## src/rtl/cntr_pkg.sv

```systemverilog
// cntr_pkg: shared types and default sizes for the counter bank
package cntr_pkg;
  typedef enum logic {CNT_DOWN = 1'b0, CNT_UP = 1'b1} cnt_dir_e;
  typedef enum logic {CNT_ONESHOT = 1'b0, CNT_RELOAD = 1'b1} cnt_mode_e;
  typedef enum logic {CH_IDLE = 1'b0, CH_RUN = 1'b1} ch_state_e;
  localparam int NCH_DEF = 4;
  localparam int W_DEF = 11;
  localparam int PRE_W_DEF = 8;
endpackage

```

## src/rtl/cntr_bank_if.sv

```systemverilog
// cntr_bank_if: control and status bundle between a counter bank and its user
interface cntr_bank_if import cntr_pkg::*; #(
  parameter int NCH = NCH_DEF,
  parameter int W = W_DEF,
  parameter int PRE_W = PRE_W_DEF
) ();
  logic [PRE_W-1:0] prescale;
  logic [NCH-1:0] en;
  logic [NCH-1:0] load;
  logic [NCH*W-1:0] load_val;
  logic [NCH-1:0] dir;
  logic [NCH-1:0] reload;
  logic [NCH*W-1:0] cnt;
  logic [NCH-1:0] busy;
  logic [NCH-1:0] tc;
  logic tick;
  modport master (output prescale, en, load, load_val, dir, reload, input cnt, busy, tc, tick);
  modport slave (input prescale, en, load, load_val, dir, reload, output cnt, busy, tc, tick);
endinterface

```

## src/rtl/cntr_bank_tick_gen.sv

```systemverilog
// tick_gen: shared prescaler producing one tick every prescale+1 clocks
module tick_gen import cntr_pkg::*; #(
  parameter int PRE_W = PRE_W_DEF
) (
  input  logic clk,
  input  logic reset,
  input  logic [PRE_W-1:0] i_prescale,
  output logic o_tick
);
  logic [PRE_W-1:0] r_pre_cnt;
  // Wrap at prescale; a count left above a newly lowered prescale also wraps, without ticking
  always_ff @(posedge clk)
    r_pre_cnt <= (!reset || r_pre_cnt >= i_prescale) ? '0 : r_pre_cnt + PRE_W'(1);
  assign o_tick = reset && (r_pre_cnt == i_prescale);
endmodule

```

## src/rtl/cntr_bank.sv

```systemverilog
// cntr_bank: bank of independent up/down one-shot/auto-reload interval counters
module cntr_bank import cntr_pkg::*; #(
  parameter int NCH = NCH_DEF,
  parameter int W = W_DEF,
  parameter int PRE_W = PRE_W_DEF
) (
  input logic clk,
  input logic reset,
  cntr_bank_if.slave s
);
  logic w_tick;
  tick_gen #(.PRE_W(PRE_W)) u_tick_gen (
    .clk(clk),
    .reset(reset),
    .i_prescale(s.prescale),
    .o_tick(w_tick)
  );
  assign s.tick = w_tick;
  for (genvar i = 0; i < NCH; i++) begin : g_ch
    ch_state_e r_state, w_state;
    cnt_dir_e w_dir;
    cnt_mode_e w_mode;
    logic [W-1:0] r_period, w_period, r_cnt, w_cnt, w_val, w_term, w_start;
    logic r_tc, w_tc, w_step, w_at_term;
    assign w_dir = cnt_dir_e'(s.dir[i]);
    assign w_mode = cnt_mode_e'(s.reload[i]);
    assign w_val = s.load_val[i*W +: W];
    // Next state: load beats a tick; a step at the terminal value emits tc and reloads or stops
    always_comb begin
      w_term = (w_dir == CNT_UP) ? r_period : '0;
      w_start = (w_dir == CNT_UP) ? '0 : r_period;
      w_step = (r_state == CH_RUN) && w_tick && s.en[i] && !s.load[i];
      w_at_term = r_cnt == w_term;
      w_period = s.load[i] ? w_val : r_period;
      w_cnt = s.load[i] ? ((w_dir == CNT_UP) ? '0 : w_val) :
              !w_step ? r_cnt :
              !w_at_term ? ((w_dir == CNT_UP) ? r_cnt + W'(1) : r_cnt - W'(1)) :
              (w_mode == CNT_RELOAD) ? w_start : r_cnt;
      w_state = s.load[i] ? CH_RUN :
                (w_step && w_at_term && w_mode == CNT_ONESHOT) ? CH_IDLE : r_state;
      w_tc = w_step && w_at_term;
    end
    // Channel registers, all cleared by reset
    always_ff @(posedge clk) begin
      if (!reset) begin
        r_state <= CH_IDLE;
        r_period <= '0;
        r_cnt <= '0;
        r_tc <= 1'b0;
      end else begin
        r_state <= w_state;
        r_period <= w_period;
        r_cnt <= w_cnt;
        r_tc <= w_tc;
      end
    end
    assign s.cnt[i*W +: W] = r_cnt;
    assign s.busy[i] = r_state == CH_RUN;
    assign s.tc[i] = r_tc;
  end
endmodule
```

## src/flat_wrapper.sv

```systemverilog
// flat-port wrapper written by rule: the top's interface ports become plain ports
module cntr_bank_flat import cntr_pkg::*;
#(
  parameter int NCH = NCH_DEF,
  parameter int W = W_DEF,
  parameter int PRE_W = PRE_W_DEF
)
  (clk, reset, s_prescale, s_en, s_load, s_load_val, s_dir, s_reload, s_cnt, s_busy, s_tc, s_tick);
  cntr_bank_if #(.NCH(NCH), .W(W), .PRE_W(PRE_W)) s_i ();
  input logic clk;
  input logic reset;
  input wire logic [$bits(s_i.prescale)-1:0] s_prescale;
  input wire logic [$bits(s_i.en)-1:0] s_en;
  input wire logic [$bits(s_i.load)-1:0] s_load;
  input wire logic [$bits(s_i.load_val)-1:0] s_load_val;
  input wire logic [$bits(s_i.dir)-1:0] s_dir;
  input wire logic [$bits(s_i.reload)-1:0] s_reload;
  output wire logic [$bits(s_i.cnt)-1:0] s_cnt;
  output wire logic [$bits(s_i.busy)-1:0] s_busy;
  output wire logic [$bits(s_i.tc)-1:0] s_tc;
  output wire logic [$bits(s_i.tick)-1:0] s_tick;
  assign s_i.prescale = s_prescale;
  assign s_i.en = s_en;
  assign s_i.load = s_load;
  assign s_i.load_val = s_load_val;
  assign s_i.dir = s_dir;
  assign s_i.reload = s_reload;
  assign s_cnt = s_i.cnt;
  assign s_busy = s_i.busy;
  assign s_tc = s_i.tc;
  assign s_tick = s_i.tick;
  cntr_bank #(.NCH(NCH), .W(W), .PRE_W(PRE_W)) u_core (.clk(clk), .reset(reset), .s(s_i));
endmodule
```

## config.mk

```make
export PLATFORM = ihp-sg13g2
export DESIGN_NAME = cntr_bank_flat
export DESIGN_NICKNAME = d
export VERILOG_FILES = /design/src/rtl/cntr_pkg.sv /design/src/rtl/cntr_bank_if.sv /design/src/rtl/cntr_bank_tick_gen.sv /design/src/rtl/cntr_bank.sv /design/src/flat_wrapper.sv
export SDC_FILE = /design/constraint.sdc
export NUM_CORES = 1
export LEC_CHECK = 0
export BUFFER_PORTS_ARGS = -buffer_cell sg13g2_buf_2
export CAP_MARGIN = 20
export CORE_ASPECT_RATIO = 1.4
export CORE_MARGIN = 25
export CORE_UTILIZATION = 54
export DETAILED_ROUTE_END_ITERATION = 8
export HOLD_SLACK_MARGIN = 0.05
export PLACE_DENSITY = 0.83
export SYNTH_ARGS = -nofsm -noshare
export SYNTH_HDL_FRONTEND = slang
export SYNTH_SLANG_ARGS = --single-unit
```

## constraint.sdc

```tcl
create_clock -name clk -period 1.9 [get_ports clk]
set_clock_uncertainty 0.1 [all_clocks]
set_input_delay 0.57 -clock clk [delete_from_list [all_inputs] [get_ports clk]]
set_output_delay 0.57 -clock clk [all_outputs]
set_load 0.01 [all_outputs]
```

==> summary.md, run 1 <==
| Metric | Value |
|---|---|
| Post-route ant nets | 0 |
| Max clock buf depth | 2 |
| Worst skew pair latency | roughly 300 ps |
| Finished Layout Cells | 1,507 |
| Crit path largest cell delay | between 150 and 200 ps |
| WP data arrival | 1300 ps |
| Port Buffer Count | between 100 and 150 |
| Metal2 wire length | roughly 20 mm |
| Leak | ~0.66 uW |
| # hold bufs at CTS | 0 |
| Worst Max-Slew Pin Slew | approximately 300 ps |
| Setup_tns | -104.7 ps |
| Yosys warning total | 1 |
| Row cnt | 52 |
| Routed wl Metal4 | about 3.4 mm |
| Synth Register Bits | about 100 |
| Clock network power share | 31.5% |
| CP Class | primary input to primary output |
| Initial DRC Count | about 830 |
| Startpoint Class | primary input |
| Final nets | 1,571 |
| Crit Path Max Fanout | 3 |
| Cell Area, Synth | approximately 15,000 um2 |
| Slew headroom | between 80% and 90% |
| # IOs | about 120 |
| Max-fanout violation count | 1 |
| Flop pwr share | 51.2% |
| # H-tree levels | 4 |
| Cell area after layout | between 15,000 and 20,000 um2 |
| Tcrit/Tclk final | 103.8% |
| Max Cap Viol | 0 |
| Net Switching | between 1000 and 1500 uW |
| Total global routing track utilization | 10.51% |
| Area of the die | between 40,000 and 50,000 um2 |
| Number of global-route vias before repair | ~8,800 |
| TAP cells | 0 |
| Minimum clock period | 1972 ps |
| Core footprint | about 28,000 um2 |
| Storage element area | roughly 5100 um2 |
| Hold violation count in the final report | 0 |
| CTS tree | done |
| Peak supply drop | between 4 and 5 mV |
| CP Cell Sequence | buf_16 > xnor2_1 > nand4_1 > buf_1 > nor3_2 > buf_2 |
| HP Class | register to register |
| Seq/Total Area, Yosys | roughly 33% |
| First-pass GRT wire length | ~60 mm |
| Number of cells after detailed placement | approximately 1,500 |
| Max Freq | between 500 and 600 MHz |
| Ant diodes | 0 |
| Total CTS buffers | 17 |
| Internal power | 4866 uW |
| Layout area overhead | 22.95% |
| Layout cell share with drive strength beyond 1 | between 10% and 20% |
| Max-slew violations | 0 |
| Largest net degree at the start of global routing | 17 |
| Most used DFF post-synth | dfrbpq_1 |
| Detailed-route via count | 9,463 |
| Largest area contributor in the netlist | dfrbpq_1 |
| Routed wire length | between 30 and 40 mm |
| Part of the power in combinational logic | 17.3% |
| Final GP Congestion | 0.5286 |
| DR WL Metal3 | 14.97 mm |
| Avg Inst Size Synth | around 13 um2 |
| WHS | 208.2 ps |
| Die height | around 250 um |
| Drc violations | 0 |
| RSZ-0062 raised after global routing | true |
| Mapped Cells | 1,143 |
| Filler cells | about 1,400 |
| Starting density of the core | a little under three fifths |
| Vias/cell | around 6.3 |
| Status | finished, violations left |
| Top cells by count, synth | nand2_1 (142), a21oi_1 (116), dfrbpq_1 (104), o21ai_1 (86), buf_1 (71) |
| PD cells | about 330 nW/um2 |
| Slowest cell on the critical path | nand4_1 |
| DR pass1 iterations | 4 |
| Post-synth top area share | approximately a third |
| Grt total ovfl | 0 |
| Die width | 192.7 um |
| Root buf cell | buf_8 |
| Synth area leaders | dfrbpq_1 (33%), a21oi_1 (6.8%), nand2_1 (6.7%), o21ai_1 (5.1%), mux2_1 (3.9%) |
| Failing checks | fanout limit, setup timing |
| Worst setup EP type | primary output |
| Req. time, crit path | 1230 ps |
| Endpoints failing setup | 3 |
| Synth cell types | 35 |
| Initial antenna violation count | 0 |
| Top-count cell post-synth | nand2_1 |
| DR top layer | Metal5 |
| Net Sw Frac | 22.18% |
| Per-cell routed wire length | between 20 and 30 um |
| Clk sinks | 104 |
| Worst Setup Slack, final | -71.60 ps |
| DP HPWL | 30.12 mm |
| Placed Area | ~18,000 um2 |
| Multi-input logic area | 8881 um2 |
| Clk pin slew, worst setup/hold paths | 30 ps |
## through the flow
| stage | worst slack [ps] | power, uW | utilization, % |
|---|---|---|---|
| floorplan | -10.27 | 3921 | - |
| global placement | -170.7 | 4234 | 63.84 |
| detailed placement | -288.5 | 4264 | 63.84 |
| CTS | -20.98 | 6265 | 67.50 |
| global route | -153.0 | 6488 | 67.74 |
| finish | -71.60 | 6253 | 67.74 |
## logic make-up after synthesis
kind of cell	Yosys count	synth area share (%)
AO/OA/AOI/OAI	283	18.59
XOR/XNOR	71	6.698
buffers and inverters	171	9.386
flip-flops	104	33.11
multiplexers	33	3.891
other	1	0.04717
AND/OR/NAND/NOR	480	28.28
## per-layer routing
layer   GRT usage, %  up-vias
Metal5             0        -
Metal4        0.5739        6
Metal3         14.26      523
Metal2         28.82     4253
Metal1             -     4681
## power groups by stage
stage               registers, uW  clock network (uW)  logic (uW)
global route                 3210                2090        1190
CTS                          3200                2000        1060
finish                       3200                1970        1080
detailed placement           3230                   0        1040
global placement             3220                   0        1010
floorplan                    3170                   0         746
## cell type report
| cell class | count | area share [%] |
|---|---|---|
| clock inverter | 8 | 0.2302 |
| inverter | 51 | 1.467 |
| sequential | 104 | 26.94 |
| tie | 104 | 3.990 |
| multi-input combinational | 867 | 46.95 |
| clock buffer | 17 | 3.961 |
| timing repair buffer | 356 | 16.47 |
## layout by cell type (no fill, tap or decap), types with 11 or more instances in the layout
cell      count
buf_8        11
and4_1       16
o21ai_1      86
nand2_1     142
a221oi_1     33
mux2_1       33
xnor2_1      37
nor2b_1      50
nor3_1       44
a21oi_1     113
dfrbpq_1    103
nand2b_1     13
nor2_1       68
inv_1        59
nand4_1      21
and2_1       13
xor2_1       34
a21o_1       11
and3_1       18
nand3_1      45
tiehi       104
buf_2       150
buf_16       17
a22oi_1      34
buf_1       187
nor4_1       13
## flip-flops by register name, summed over array words and instances (netlist names)
signal / flops
u_core.g_ch.r_cnt: 44
u_core.g_ch.r_period: 44
u_core.u_tick_gen.r_pre_cnt: 8
u_core.g_ch.r_state: 4
u_core.g_ch.r_tc: 4
## path summary, 6_finish.rpt
path         slack (ps)  cells after the start                           start                         end
max reg2reg          40                     11  u_core.u_tick_gen.r_pre_cnt[2]     u_core.g_ch[2].r_cnt[0]
min                 210                      2      u_core.g_ch[1].r_period[5]  u_core.g_ch[1].r_period[5]
min reg2reg         210                      2      u_core.g_ch[1].r_period[5]  u_core.g_ch[1].r_period[5]
max                 -70                      6                   s_prescale[2]                      s_tick
## critical path: cells and delay by family
kind / cells / cell delay, ps
simple gates: 2 / 300
xor+xnor: 1 / 130
buf+inv: 3 / 310
## repair_timing
item / CTS / global route
setup buffers: 21 / 8
pin swaps: 9 / 17
endpoints found under the setup margin: 1 / 42
gates resized for setup: 10 / 15
Power figures use the tool's default switching activity.
==> run 2, diff against run 1 <==
ABC_AREA = 1   (was default)
CORE_UTILIZATION = 53   (was 54)
==> run 2 against run 1 <==
  * The run ends with fanout limit unresolved
  * Sequential power hardly changed
  * Die area is 7.6% lower
  * Combinational power is 4% higher
  * Critical path type is now primary input to register
  * Core utilization is 3.8 points higher
  * Cell area is 5.5% lower
  * Largest cell class unchanged
  * Synthesized area is 11% lower
  * Register-to-register slack better by 80 ps
  * Critical endpoint is now u_core.g_ch[0].r_cnt[2]
  * Non-clock buffer count is 11 higher
  * Synthesized cell count is 7.6% lower
  * Wire length is 12% lower
  * Total power is 0.55% higher
  * Cell count is 1.2% lower
==> summary.md, run 2 <==
| Metric | Value |
|---|---|
| Max Cap Viol | 0 |
| Metal2 wire length | 18.14 mm |
| Slowest cell on the critical path | a221oi_1 |
| Layout cell share with drive strength beyond 1 | between 10% and 20% |
| # hold bufs at CTS | 0 |
| Detailed-route via count | roughly 8,500 |
| Worst setup EP type | register |
| Finished Layout Cells | 1,489 |
| Final GP Congestion | roughly 0.54 |
| Area of the die | 44,460 um2 |
| Total global routing track utilization | approximately 10% |
| Hold Path Cell Cnt | 1 |
| Root buf cell | buf_8 |
| Mapped Cells | approximately 1,100 |
| Worst Setup Slack, final | 8.753 ps |
| First-pass GRT wire length | just over 50 mm |
| Max-fanout violation count | 1 |
| CP Cell Sequence | buf_16 > buf_16 > nand2_2 > a221oi_1 > nand4_1 > nor4_2 > nand2_2 > buf_1 > nor2_1 > buf_2 > a22oi_1 > o21ai_1 > nor2_2 > nor2_1 |
| Max clock buf depth | 2 |
| Max-slew violations | 0 |
| Most used DFF post-synth | dfrbpq_1 |
| Top cells by count, synth | nand2_1 (166), inv_1 (120), o21ai_1 (120), a21oi_1 (112), nor2_1 (106) |
| Req. time, crit path | 1980 ps |
| # IOs | about 120 |
| Layout Utilization | a little under three quarters |
| Per-cell routed wire length | 22.53 um |
| Clk sinks | 104 |
| Port Buffer Count | between 100 and 150 |
| Cell Area, Synth | approximately 14,000 um2 |
| Die height | between 200 and 250 um |
| Worst Max-Slew Pin Slew | between 200 and 300 ps |
| Synth Register Bits | 104 |
| DR pass1 iterations | 4 |
| Failing checks | fanout limit |
| Most frequent cells in the layout | buf_1 (204), nand2_1 (155), buf_2 (136), inv_1 (124), o21ai_1 (120) |
| Largest area contributor in the netlist | dfrbpq_1 |
| Number of global-route vias before repair | slightly above 8,000 |
| Clk pin slew, worst setup/hold paths | roughly 30 ps |
| CP Class | primary input to register |
| TAP cells | 0 |
| Initial antenna violation count | 0 |
| Synth area leaders | dfrbpq_1 (37%), nand2_1 (8.8%), o21ai_1 (8.0%), a21oi_1 (7.5%), nor2_1 (5.6%) |
| Peak supply drop | 8.261 mV |
| HP Class | register to register |
| Minimum clock period | between 1500 and 2000 ps |
| Pwr Total | around 6300 uW |
| Largest net degree at the start of global routing | 17 |
| Multi-input logic area | 7042 um2 |
| Max Freq | about 530 MHz |
| Final nets | roughly 1,600 |
| Drc violations | 0 |
| Tcrit/Tclk final | 99.54% |
| Avg Inst Size Synth | around 13 um2 |
| Filler cells | 1,221 |
| Seq/Total Area, Yosys | between 30% and 40% |
| Dpl ws | -343.0 ps |
| Worst skew pair latency | roughly 300 ps |
| Routed wire length | around 34 mm |
| Yosys warning total | 1 |
| Routed wl Metal4 | roughly 2 mm |
| Die width | approximately 190 um |
| Vias/cell | approximately 5.7 |
| Grt total ovfl | 0 |
| Hold violation count in the final report | 0 |
| Top flop regs | u_core.g_ch.r_cnt: 44 flops, u_core.g_ch.r_period: 44 flops, u_core.u_tick_gen.r_pre_cnt: 8 flops |
| Leak | 0.5595 uW |
| Core footprint | between 20,000 and 25,000 um2 |
| Starting density of the core | about 55% |
| Post-synth top area share | 37.41% |
| PD cells | roughly 350 nW/um2 |
| Initial DRC Count | 610 |
| Storage element area | 5095 um2 |
| WHS | 189.5 ps |
| Worst r2r path cells | 15 |
| Crit Path Max Fanout | 5 |
| Ant diodes | 0 |
| Commonest non-fill, non-tap cell in the layout | buf_1 |
| Number of cells after detailed placement | 1,448 |
| Post-route ant nets | 0 |
| Endpoints failing setup | 0 |
| Crit path largest cell delay | between 150 and 200 ps |
| Status | finished, violations left |
| DR WL Metal3 | about 13 mm |
| DP HPWL | about 27 mm |
| # H-tree levels | 4 |
| Startpoint Class | primary input |
| WP data arrival | 1970 ps |
| Row cnt | 49 |
| Layout area overhead | 31.21% |
| Synth cell types | 38 |
| Top-count cell post-synth | nand2_1 |
| Total CTS buffers | 17 |
| CTS tree | done |
| Slew headroom | between 80% and 90% |
| RSZ-0062 raised after global routing | true |
## run 2: kinds of logic (layout without fill, tap and decap cells)
kind of cell           after synthesis  after routing  synth area share, %
other                                1            104              0.05329
flip-flops                         104            104                37.41
XOR/XNOR                            38             38                4.050
AND/OR/NAND/NOR                    437            437                26.74
buffers and inverters              195            525                11.66
AO/OA/AOI/OAI                      281            281                20.10
## run 2: layer usage
layer | up-vias | global-route usage, % | share of wire (%)
Metal1 | 4329 | - | -
Metal5 | - | 0 | 0.078
Metal4 | 6 | 0.3873 | 6.1
Metal3 | 365 | 14.15 | 40
Metal2 | 3758 | 26.78 | 54
## run 2: report_power, final
| group | switching [uW] | total [uW] | internal, uW |
|---|---|---|---|
| registers | 97.4 | 3220 | 3120 |
| clock network | 672 | 1950 | 1270 |
| logic | 632 | 1120 | 491 |
## run 2: through the flow
step           cell area [um2]  setup TNS (ps)
2_1_floorplan            14570           -2224
3_3_place_gp             16540           -9800
3_5_place_dp             16540          -11280
4_1_cts                  17380               0
5_1_grt                  17870           -1056
6_report                 17870               0
## run 2: path summary, 6_finish.rpt
kind,slack (ps),to,start
max,9,u_core.g_ch[0].r_cnt[2],s_dir[0]
min,190,u_core.u_tick_gen.r_pre_cnt[0],u_core.u_tick_gen.r_pre_cnt[0]
max reg2reg,120,u_core.g_ch[1].r_cnt[4],u_core.g_ch[1].r_cnt[1]
min reg2reg,190,u_core.u_tick_gen.r_pre_cnt[0],u_core.u_tick_gen.r_pre_cnt[0]
## run 2: what timing repair did
action	4_1_cts	5_1_grt
gates resized for setup	3	52
setup buffers	2	15
endpoints found under the setup margin	8	45
pin swaps	4	26
## run 2: area by class of cell
class	instances	share of cell area [%]
clock buffers	17	4.193
clock inverters	8	0.2437
inverters	133	4.528
multi-input cells	756	39.40
flip-flops and latches	104	28.51
tie cells	104	4.223
repair buffers	367	18.90
## run 2: critical path: cells and delay by family
family / cells / cell delay (ps)
buffers and inverters: 4 / 330
AOI/OAI and AO/OA: 3 / 370
and+or+nand+nor: 7 / 700
